===== src/rtl/multiplier_iterative_unit.sv =====
// ---------------------------------------------------------------------------
// multiplier_iterative_unit
//
// Sequential unsigned 32x32 -> 64-bit multiplier. It uses a shift-and-add
// datapath that resolves one multiplier bit per clock. A one-cycle valid_in
// pulse in IDLE starts an operation. Exactly 32 clocks later the product
// appears on r, together with a one-cycle valid_out pulse.
//
// Ports
//   clk        rising-edge clock
//   reset      asynchronous, active-high; forces IDLE and clears all outputs
//   valid_in   start request, sampled only while IDLE
//   a          32-bit unsigned multiplicand, captured on start
//   b          32-bit unsigned multiplier, captured on start
//   valid_out  one-cycle pulse marking a freshly completed product on r
//   r          64-bit product of the last completed operation (held)
// ---------------------------------------------------------------------------
module multiplier_iterative_unit (
  input  logic        clk,
  input  logic        reset,
  input  logic        valid_in,
  input  logic [31:0] a,
  input  logic [31:0] b,
  output logic        valid_out,
  output logic [63:0] r
);

  typedef enum logic [0:0] {
    IDLE = 1'b0,
    BUSY = 1'b1
  } state_t;

  state_t      state;
  state_t      state_next;

  logic [63:0] mcand;
  logic [31:0] mplier;
  logic [63:0] acc;
  logic [5:0]  count;

  logic [63:0] sum_next;
  logic        last_iter;

  // State register.
  always_ff @(posedge clk or posedge reset) begin
    if (reset) begin
      state <= IDLE;
    end else begin
      state <= state_next;
    end
  end

  // The accumulator value after this cycle's iteration. The same value feeds
  // r on the final iteration, so the last partial product is included in r.
  // The FSM stays in BUSY for exactly 32 iterations and has no early exit.
  always_comb begin
    sum_next   = acc + (mplier[0] ? mcand : 64'd0);
    last_iter  = (count == 6'd31);
    state_next = state;
    case (state)
      IDLE: if (valid_in)  state_next = BUSY;
      BUSY: if (last_iter) state_next = IDLE;
      default:             state_next = IDLE;
    endcase
  end

  // Datapath and output registers. valid_out defaults low so that it is a
  // single-cycle pulse. r is written only on completion, so it keeps the
  // previous product while a new operation runs. Requests that arrive in
  // BUSY are dropped.
  always_ff @(posedge clk or posedge reset) begin
    if (reset) begin
      mcand     <= 64'd0;
      mplier    <= 32'd0;
      acc       <= 64'd0;
      count     <= 6'd0;
      r         <= 64'd0;
      valid_out <= 1'b0;
    end else begin
      valid_out <= 1'b0;
      case (state)
        IDLE: begin
          if (valid_in) begin
            mcand  <= {32'd0, a};
            mplier <= b;
            acc    <= 64'd0;
            count  <= 6'd0;
          end
        end
        BUSY: begin
          acc    <= sum_next;
          mcand  <= mcand << 1;
          mplier <= mplier >> 1;
          count  <= count + 6'd1;
          if (last_iter) begin
            r         <= sum_next;
            valid_out <= 1'b1;
          end
        end
        default: ;
      endcase
    end
  end

endmodule


===== config.mk =====
export PLATFORM = asap7
export DESIGN_NAME = multiplier_iterative_unit
export DESIGN_NICKNAME = d
export VERILOG_FILES = /design/src/rtl/multiplier_iterative_unit.sv
export SDC_FILE = /design/constraint.sdc
export NUM_CORES = 1
export LEC_CHECK = 0
export BUFFER_PORTS_ARGS = -buffer_cell BUFx2_ASAP7_75t_R
export CAP_MARGIN = 20
export CORE_MARGIN = 1.2
export CORE_UTILIZATION = 35
export CORNER = WC
export DETAILED_ROUTE_END_ITERATION = 8
export GPL_TIMING_DRIVEN = 1
export PLACE_DENSITY = 0.62
export SYNTH_ARGS = -nofsm -noshare
export SYNTH_HDL_FRONTEND = slang
export SYNTH_SLANG_ARGS = --single-unit

===== constraint.sdc =====
# times in ps, capacitances in fF
create_clock -name clk -period 3390 [get_ports clk]
set_input_delay 169.5 -clock clk [delete_from_list [all_inputs] [get_ports clk]]
set_output_delay 169.5 -clock clk [all_outputs]
set_load 2 [all_outputs]

==> results.ini, run 1 <==
[route]
vias=21200
totalWireLength_um=6750
wl_m2_um=2750
ant_nets=0
wl_m3_um=3300
drtPass1Iterations=4
drt_iter0_drc=659
wire_per_inst_um=2.52
avgViaCountPerCell=7.91
wl_m4_um=576
drcViolationCount=0

[pwr]
power_density_nw_per_um2=2000
worst_ir_drop_vdd_uv=658
leakage_nw=3030

[timing]
fin_ws_ps=2508
hold_violations=0
finalSetupViolations=0
slew_violations=0
skew_ps=11.5
whs_ps=77.3
min_period_ps=882
maxSlewHeadroom_pct=7.32
worst_pin_slew_ps=297
fmax_ghz=1.13
fin_tns_setup_ps=0
finalCritPeriodShare_pct=26.0
rsz0062_at_grt=false

[placed_design]
gp_congestion=0.568
hpwl_um=4830
port_buffers=131
placedInstanceArea_um2=300
pre_cts_slack_ps=2515
placed_cells=2656

[cts]
numCtsBuffers=16
htree_num_levels=1
clock_sinks=232
postCtsSetupRepairBufs=0
clk_path_buf_depth=3
cts.clk_slew.worst_paths_ps=22
hold_buffers=0
post_cts_resized=0
cts-root-buf=BUFx8
clkLatencyLatePin_ps=124
cts_tree=built

[yosys]
postSynth.asyncResetShare_pct=100
synth_area_leaders=DFFASRHQNx1 31%, XNOR2x2 9.3%, AO21x1 5.8%
yosys_warnings=1
synth-compound-area-share_pct=25.2
avgSynthCellArea_um2=0.129
synthDominantCellAreaShare_pct=30.7
synth_xor_area_share_pct=10.0
netlist_area_um2=287
yosys.area_share.simple_pct=22.5
synth-main-ff-cell=DFFASRHQNx1
synth_top_area_cell=DFFASRHQNx1
yosys-top-cells-count=232 x DFFASRHQNx1, 195 x INVx1, 191 x AO21x1, 189 x BUFx2, 166 x XNOR2x2
ys_ff_latch=232
ys_seq_area_share_pct=30.7
postSynthCellCount=2224
synth_comb_area_leader=compound AO/OA/AOI/OAI gates
synth_cell_types=45
synthAdderAreaFrac_pct=2.86
yosysMostFrequentCell=DFFASRHQNx1

[worst_setup_path]
cp.arrival_ps=998
crit_chain=BUFx5, BUFx5, AOI21x1, OR3x1, AND3x1, AO21x1, OR2x2, OR3x1, OA211x2, AND4x1, OR4x1, OA21x2
worstSetupPathType=reg2reg
critPathRequiredTime_ps=3507
reg2reg_slack_ps=2508
critPathLaunchType=flip-flop
cpPeakStageDelay_ps=129
r2r-end=r[61]
worstPathMaxFanout=73
reg2regPathDepth=12
r2r_start=mplier[0]
cp-end-kind=flip-flop
critPathSlowestCell=BUFx5

[layout]
drive_above_1_share_pct=34.5
multi_input_area_um2=174
layout.area.seq_um2=87.9
antennaDiodeCount=0
area_growth_pct=6.58
final_cells=2680
fillers=3980
finalNetCount=2479
design_area_um2=305

[min_path]
worstHoldEndpoint=mplier[7]
min_path_cells=1
hold_start=mplier[8]
hold_class=reg2reg

[global_routing]
grt_max_degree=87
grt_pass1_vias=18800
grt_overflow=0
track_usage_pct=8.10
grt_pass1_wl_um=10300

[floorplanning]
die_y_um=31.0
start_util_pct=35.4
die_area_um2=962
rows=105
die_w_um=31.0
core_um2=810
io_pins=132

[outcome]
outcome=completed

[job]
maxCapViolations=0

[report_power, final]
| group | leakage [nW] | switching, mW | internal, mW |
|---|---|---|---|
| logic | 2370 | 0.174 | 0.214 |
| clock network | 123 | 0.0237 | 0.0267 |
| registers | 541 | 0.0580 | 0.111 |
| total | 3030 | 0.255 | 0.352 |
[state kept, by name (all words and copies together), names as in the netlist]
name and cells:
state 1, valid_out 1, r 64, mcand 64, count 6, mplier 32, acc 64
[routing by layer]
| metal | vias to the layer above | global-route usage [%] |
|---|---|---|
| M6 | 0 | 0 |
| M2 | 12200 | 20.4 |
| M3 | 1104 | 16.4 |
| M4 | 111 | 1.52 |
| M5 | 2 | 1.05 |
| M7 | - | 0 |
| M1 | 7826 | - |
[cell families after synthesis]
group	Yosys count
fa+ha+maj	62
other cells	1
compound gates	636
buf+inv	407
flops	232
simple gates	708
xor+xnor	178
[cell usage in the layout (no fill, tap or decap), types with 108 or more instances in the layout]
cell         netlist  routed
DFFASRHQNx1      232     232
TIEHIx1            1     232
INVx1            195     191
AO21x1           191     191
XNOR2x2          166     166
OR3x1            143     143
BUFx2            189     135
OR2x2            125     125
AOI21x1          119     119
OA21x2           108     108
[worst max-delay path by stage]
stage               startpoint       to  slack [ps]
global placement     mplier[0]  acc[57]        2521
floorplan                reset   acc[0]        2096
detailed placement   mplier[0]  acc[57]        2515
CTS                  mplier[0]  acc[63]        2519
finish               mplier[0]    r[61]        2508
global route         mplier[0]  acc[63]        2485
[worst max-delay path, delay by kind of cell, from the launching register on]
kind                   cells  cell delay, ps
buffers and inverters      2             232
AND/OR/NAND/NOR            6             279
flip-flops                 1              93
AO/OA/AOI/OAI              4             204
[cell type report]
type | count | area share (%)
clock buffers | 19 | 1.77
clock inverters | 5 | 0.134
inverters | 196 | 2.86
multi-input cells | 1584 | 56.9
flip-flops and latches | 232 | 28.8
well taps | 263 | 2.51
tie cells | 232 | 3.32
repair buffers | 149 | 3.74
[stage by stage]
stage / total power, mW / util, %
2_1_floorplan: 0.516 / -
3_3_place_gp: 0.554 / 37.0
3_5_place_dp: 0.558 / 37.0
4_1_cts: 0.610 / 37.7
5_1_grt: 0.634 / 37.7
6_report: 0.610 / 37.7
Power figures use the tool's default switching activity.
==> run 2, diff against run 1 <==
--- a/config.mk
+++ b/config.mk
@@ -5,6 +5,7 @@
 export SDC_FILE = /design/constraint.sdc
 export NUM_CORES = 1
 export LEC_CHECK = 0
+export ABC_AREA = 1
 export BUFFER_PORTS_ARGS = -buffer_cell BUFx2_ASAP7_75t_R
 export CAP_MARGIN = 20
 export CORE_MARGIN = 1.2
==> constraint.sdc (replaced) <==
# times in ps, capacitances in fF
create_clock -name clk -period 898 [get_ports clk]
set_input_delay 44.9 -clock clk [delete_from_list [all_inputs] [get_ports clk]]
set_output_delay 44.9 -clock clk [all_outputs]
set_load 2 [all_outputs]
==> run 2 against run 1 <==
Area after synthesis down 0.61%. Die area shrank 0.56%. Critical endpoint is now acc[50]. Clock skew shrank 0.66 ps. Non-clock buffer count is 133 higher.
==> results.ini, run 2 <==
[yosys]
ys_ff_latch=232
yosysMostFrequentCell=INVx1
synthDominantCellAreaShare_pct=30.9
netlist_area_um2=285
synth_top_area_cell=DFFASRHQNx1
synth_cell_types=36
postSynthCellCount=2293
synth-main-ff-cell=DFFASRHQNx1
synth_area_leaders=DFFASRHQNx1 31%, NOR2x1 12%, AOI21x1 10%
yosys_warnings=1
avgSynthCellArea_um2=0.124
yosys-top-cells-count=431 x INVx1, 393 x NOR2x1, 262 x NAND2x1, 250 x AOI21x1
ys_seq_area_share_pct=30.9
postSynth.asyncResetShare_pct=100

[worst_setup_path]
r2r_start=mplier[0]
cp-end-kind=flip-flop
cp.arrival_ps=871
reg2regPathDepth=15
worstSetupPathType=reg2reg
worstPathMaxFanout=40
crit_chain=BUFx6f, NOR2x1, XOR2x2, NOR2x2, INVx1, NOR2x1, NAND2x1, INVx2, NAND2x2, NOR2x1, INVx1, NOR2x1, OAI21x1, NAND2x1, OAI21x1
critPathLaunchType=flip-flop
r2r-end=acc[50]
critPathSlowestCell=DFFASRHQNx1
reg2reg_slack_ps=109
critPathRequiredTime_ps=980
cpPeakStageDelay_ps=111
crit_top_cell=NOR2x1

[route]
vias=21100
avgViaCountPerCell=6.95
drcViolationCount=0
wire_per_inst_um=2.32
ant_nets=0
totalWireLength_um=7030
drt_iter0_drc=379
drtPass1Iterations=4

[cts]
htree_num_levels=1
numCtsBuffers=16
cts-root-buf=BUFx8
clk_path_buf_depth=3
clkLatencyLatePin_ps=125
cts.clk_slew.worst_paths_ps=22
clock_sinks=232
cts_tree=built

[global_routing]
grt_max_degree=91
grt_overflow=0
track_usage_pct=8.76
grt_most_used_layer=M2
grt_pass1_vias=19700
grt_use_m4_pct=2.38
grt.m2_usage_pct=20.7
grt_pass1_wl_um=10800
m3_usage_pct=17.7

[timing]
rsz0062_at_grt=false
finalSetupViolations=0
finalCritPeriodShare_pct=87.9
hold_violations=0
min_period_ps=789
fmax_ghz=1.27
skew_ps=10.8
maxSlewHeadroom_pct=17.3
worst_pin_slew_ps=265
whs_ps=3.17
fin_tns_setup_ps=0
slew_violations=0

[placed_design]
gp_congestion=0.654
port_buffers=131
hpwl_um=5790
placed_cells=2868

[floorplanning]
core_um2=807
die_area_um2=956
io_pins=132
die_w_um=30.9
start_util_pct=35.3
rows=105
die_y_um=30.9

[pwr]
power_density_nw_per_um2=4910
leakage_nw=3120
worst_ir_drop_vdd_uv=1870
p_total_mw=1.59

[layout]
final_cells=3030
finalNetCount=2825
top_regs=acc x64, mcand x64, r x64
antennaDiodeCount=0
final_cell_mix=428 x INVx1, 393 x NOR2x1, 271 x BUFx2
layout_commonest_cell=INVx1
area_growth_pct=13.9
drive_above_1_share_pct=19.0

[outcome]
outcome=completed

[min_path]
hold_class=in2async

[job]
maxCapViolations=0

run 2: changes by cell type in the layout (fill, tap and decap cells not counted), moves of 101 or more:
| cell | previous run | this run |
|---|---|---|
| INVx1 | 191 | 428 |
| NOR2x1 | 67 | 393 |
| BUFx2 | 135 | 271 |
| XNOR2x2 | 166 | 1 |
| OR3x1 | 143 | 3 |
| OA21x2 | 108 | 7 |
| AO21x1 | 191 | 30 |
| OAI21x1 | 45 | 232 |
| OR2x2 | 125 | 0 |
| AOI21x1 | 119 | 250 |
| XOR2x2 | 3 | 106 |
| NAND2x1 | 96 | 262 |
run 2: worst max-delay path by stage:
stage / start / to / slack [ps]
after detailed placement: mplier[0] / acc[55] / 144
after CTS: mplier[0] / acc[55] / 138
after floorplan: mplier[0] / acc[52] / 253
final: mplier[0] / acc[50] / 109
after global placement: mplier[0] / acc[51] / 158
after global routing: mplier[0] / r[50] / 79
run 2: power by group:
group | internal, mW | switching [mW] | leakage (nW)
combinational | 0.345 | 0.572 | 2470
clock | 0.117 | 0.0900 | 142
sequential | 0.381 | 0.0852 | 513
total | 0.843 | 0.747 | 3120
run 2: area by class of cell:
| type | instances | area, um^2 |
|---|---|---|
| tap | 263 | 7.67 |
| sequential | 232 | 87.9 |
| timing repair buffer | 282 | 21.1 |
| clock buffer | 24 | 6.36 |
| fill | 4122 | 482 |
| inverter | 446 | 19.8 |
| tie | 232 | 10.1 |
| clock inverter | 4 | 0.583 |
| multi-input combinational | 1547 | 171 |
run 2: layer usage:
metal	routed length (um)	share of wire [%]	up-vias
M1	-	-	7963
M2	2750	39	11900
M3	3410	49	1012
M4	656	9.3	152
M5	212	3.0	0
M6	0	0	0
M7	0	0	-
run 2: stage by stage:
step	setup WS, ps	utilization (%)	instance area (um^2)
6_report	109	40.2	324
5_1_grt	78.8	40.2	324
4_1_cts	138	40.2	324
2_1_floorplan	253	-	295
3_5_place_dp	144	38.1	308
3_3_place_gp	158	38.1	308
run 2: repair_timing:
item	in CTS	in global routing
endpoints found under the hold margin	131	0
hold buffers	134	0
setup buffers	0	0
gates resized for setup	0	0
run 2: kinds of logic (layout without fill, tap and decap cells):
logic type	after synthesis	count (layout)	synth area share (%)
DFF	232	232	30.9
AOI/OAI and AO/OA	653	653	27.6
other	1	232	0.0154
adders and majority gates	4	4	0.210
xor gates and xnor gates	110	110	6.21
buffers and inverters	513	756	9.17
and+or+nand+nor	780	780	25.9
run 2: worst max-delay path, delay by kind of cell, from the launching register on:
kind | cells | cell delay (ps)
xor+xnor | 1 | 84
buf+inv | 4 | 151
compound gates | 2 | 48
simple gates | 8 | 293
flops | 1 | 111
==> run 3, diff against run 2 <==
--- a/config.mk
+++ b/config.mk
@@ -11,8 +11,10 @@
 export CORE_MARGIN = 1.2
 export CORE_UTILIZATION = 35
 export CORNER = WC
+export CTS_BUF_LIST = BUFx2_ASAP7_75t_R
 export DETAILED_ROUTE_END_ITERATION = 8
 export GPL_TIMING_DRIVEN = 1
+export MAX_ROUTING_LAYER = M5
 export PLACE_DENSITY = 0.62
 export SYNTH_ARGS = -nofsm -noshare
 export SYNTH_HDL_FRONTEND = slang
==> run 3 against run 2 <==
Worst hold slack gained 17 ps. Cell area grew 4.0%. Flip-flop and latch count is the same. Power decreased by 0.55%. First-iteration DRC count grew 20%. Wire length rose by 5.3%. Non-clock buffer count increased by 193. Critical path type unchanged. Largest cell class unchanged.
==> results.ini, run 3 (synthesis gave the netlist of run 2 again) <==
[outcome]
outcome=completed

[worst_setup_path]
cp.arrival_ps=932
worstSetupPathType=reg2reg
cp-end-kind=flip-flop
reg2reg_slack_ps=86
path_buf_inv=4
reg2regPathDepth=15
critPathRequiredTime_ps=1018
critPathLaunch=mplier[0]
cpPeakStageDelay_ps=117
r2r_start=mplier[0]
r2r-end=acc[50]
endpoint=acc[50]
crit_chain=BUFx6f, NOR2x1, XOR2x2, NOR2x2, INVx1, NOR2x1, NAND2x1, INVx2, NAND2x2, NOR2x1, INVx1, NOR2x1, OAI21x1, NAND2x1, OAI21x1
crit_top_cell=NOR2x1
crit_family=simple AND/OR/NAND/NOR gates
cp_num_cells=15
worstPathMaxFanout=40
critPathLaunchType=flip-flop
critPathSlowestCell=DFFASRHQNx1

[layout]
layout_commonest_cell=BUFx2
final_cells=3275
fillers=4232
layout.area.seq_um2=87.9
final_cell_mix=528 x BUFx2, 428 x INVx1, 393 x NOR2x1
drive_above_1_share_pct=25.6
top_regs=acc x64, mcand x64, r x64
area_growth_pct=18.5
antennaDiodeCount=0
finalNetCount=3048
multi_input_area_um2=171

[cts]
cts.clk_slew.worst_paths_ps=38
clock_sinks=232
cts-root-buf=BUFx2
numCtsBuffers=46
hold_buffers=305
clkLatencyLatePin_ps=171
cts_tree=built
postCtsSetupRepairBufs=0
clk_path_buf_depth=3
htree_num_levels=2

[timing]
slew_violations=0
rsz0062_at_grt=false
fin_tns_setup_ps=0
hold_violations=0
min_period_ps=812
skew_ps=24.1
maxSlewHeadroom_pct=3.71
fmax_ghz=1.23
finalCritPeriodShare_pct=90.4
finalSetupViolations=0
worst_pin_slew_ps=308
fin_ws_ps=85.8

[floorplanning]
die_w_um=30.9
rows=105
start_util_pct=35.3
io_pins=132
die_y_um=30.9
die_area_um2=956
core_um2=807

[placed_design]
hpwl_um=5800
pre_cts_slack_ps=143
port_buffers=131
placed_cells=2868
gp_congestion=0.733

[route]
vias=22200
avgViaCountPerCell=6.78
wire_per_inst_um=2.26
drt_iter0_drc=453
totalWireLength_um=7410
drcViolationCount=0
drtPass1Iterations=4
ant_nets=0

[global_routing]
grt_overflow=0
grt_pass1_vias=20600
track_usage_pct=12.0
grt_pass1_wl_um=11300
grt_max_degree=91

[pwr]
worst_ir_drop_vdd_uv=1330
p_total_mw=1.58
power_density_nw_per_um2=4700
leakage_nw=3280

[job]
maxCapViolations=0

[min_path]
hold_class=in2reg
min_path_cells=6

==> run 3: cell count changes in the layout (fill, tap and decap cells not counted) <==
cell,delta
BUFx2,+257
BUFx16f,-14
INVx3,-1
INVx2,+12
BUFx10,-4
CKINVDCx5p33,-1
INVx5,+2
BUFx8,-5
INVx4,-1
==> run 3: metrics by stage <==
step	hold slack (ps)	utilization, %	cell area [um^2]
after detailed placement	83.1	38.1	308
after global placement	83.5	38.1	308
after CTS	0.979	41.6	336
after global routing	1.22	41.8	337
final	20.0	41.8	337
after floorplan	56.5	-	295
==> run 3: final cells by class <==
class | instances | area share, %
Sequential cell | 232 | 26.1
Multi-Input combinational cell | 1547 | 50.6
Tie cell | 232 | 3.01
Timing Repair Buffer | 475 | 10.5
Clock inverter | 15 | 0.298
Tap cell | 263 | 2.27
Clock buffer | 65 | 1.40
Inverter | 446 | 5.88
==> run 3: power breakdown <==
group / switching (mW) / internal, mW / total, mW
clock: 0.0960 / 0.0604 / 0.156
combinational: 0.585 / 0.376 / 0.963
sequential: 0.0852 / 0.379 / 0.465
total: 0.766 / 0.815 / 1.58
==> run 3: per-layer routing <==
layer	global-route usage [%]	routed length [um]	share of wire [%]	up-vias
M5	2.22	244	3.3	0
M3	18.8	3620	49	1167
M4	2.20	675	9.1	180
M6	-	0	0	0
M1	-	-	-	8431
M7	-	0	0	-
M2	21.8	2870	39	12400
==> run 3: how the worst min path moves through the flow <==
stage | start | end | slack (ps)
3_3_place_gp | acc[16] | acc[16] | 84
6_report | a[16] | mcand[16] | 20
5_1_grt | a[16] | mcand[16] | 1
3_5_place_dp | acc[17] | acc[17] | 83
4_1_cts | b[0] | mplier[0] | 1
2_1_floorplan | b[31] | mplier[31] | 57
==> run 3: worst register-to-register path: cells and delay by family, from the launching register on <==
kind                      cells  stage delay (ps)
DFF                           1              117
xor gates and xnor gates      1               85
AOI/OAI and AO/OA             2               49
and+or+nand+nor               8              359
buffers and inverters         4              152
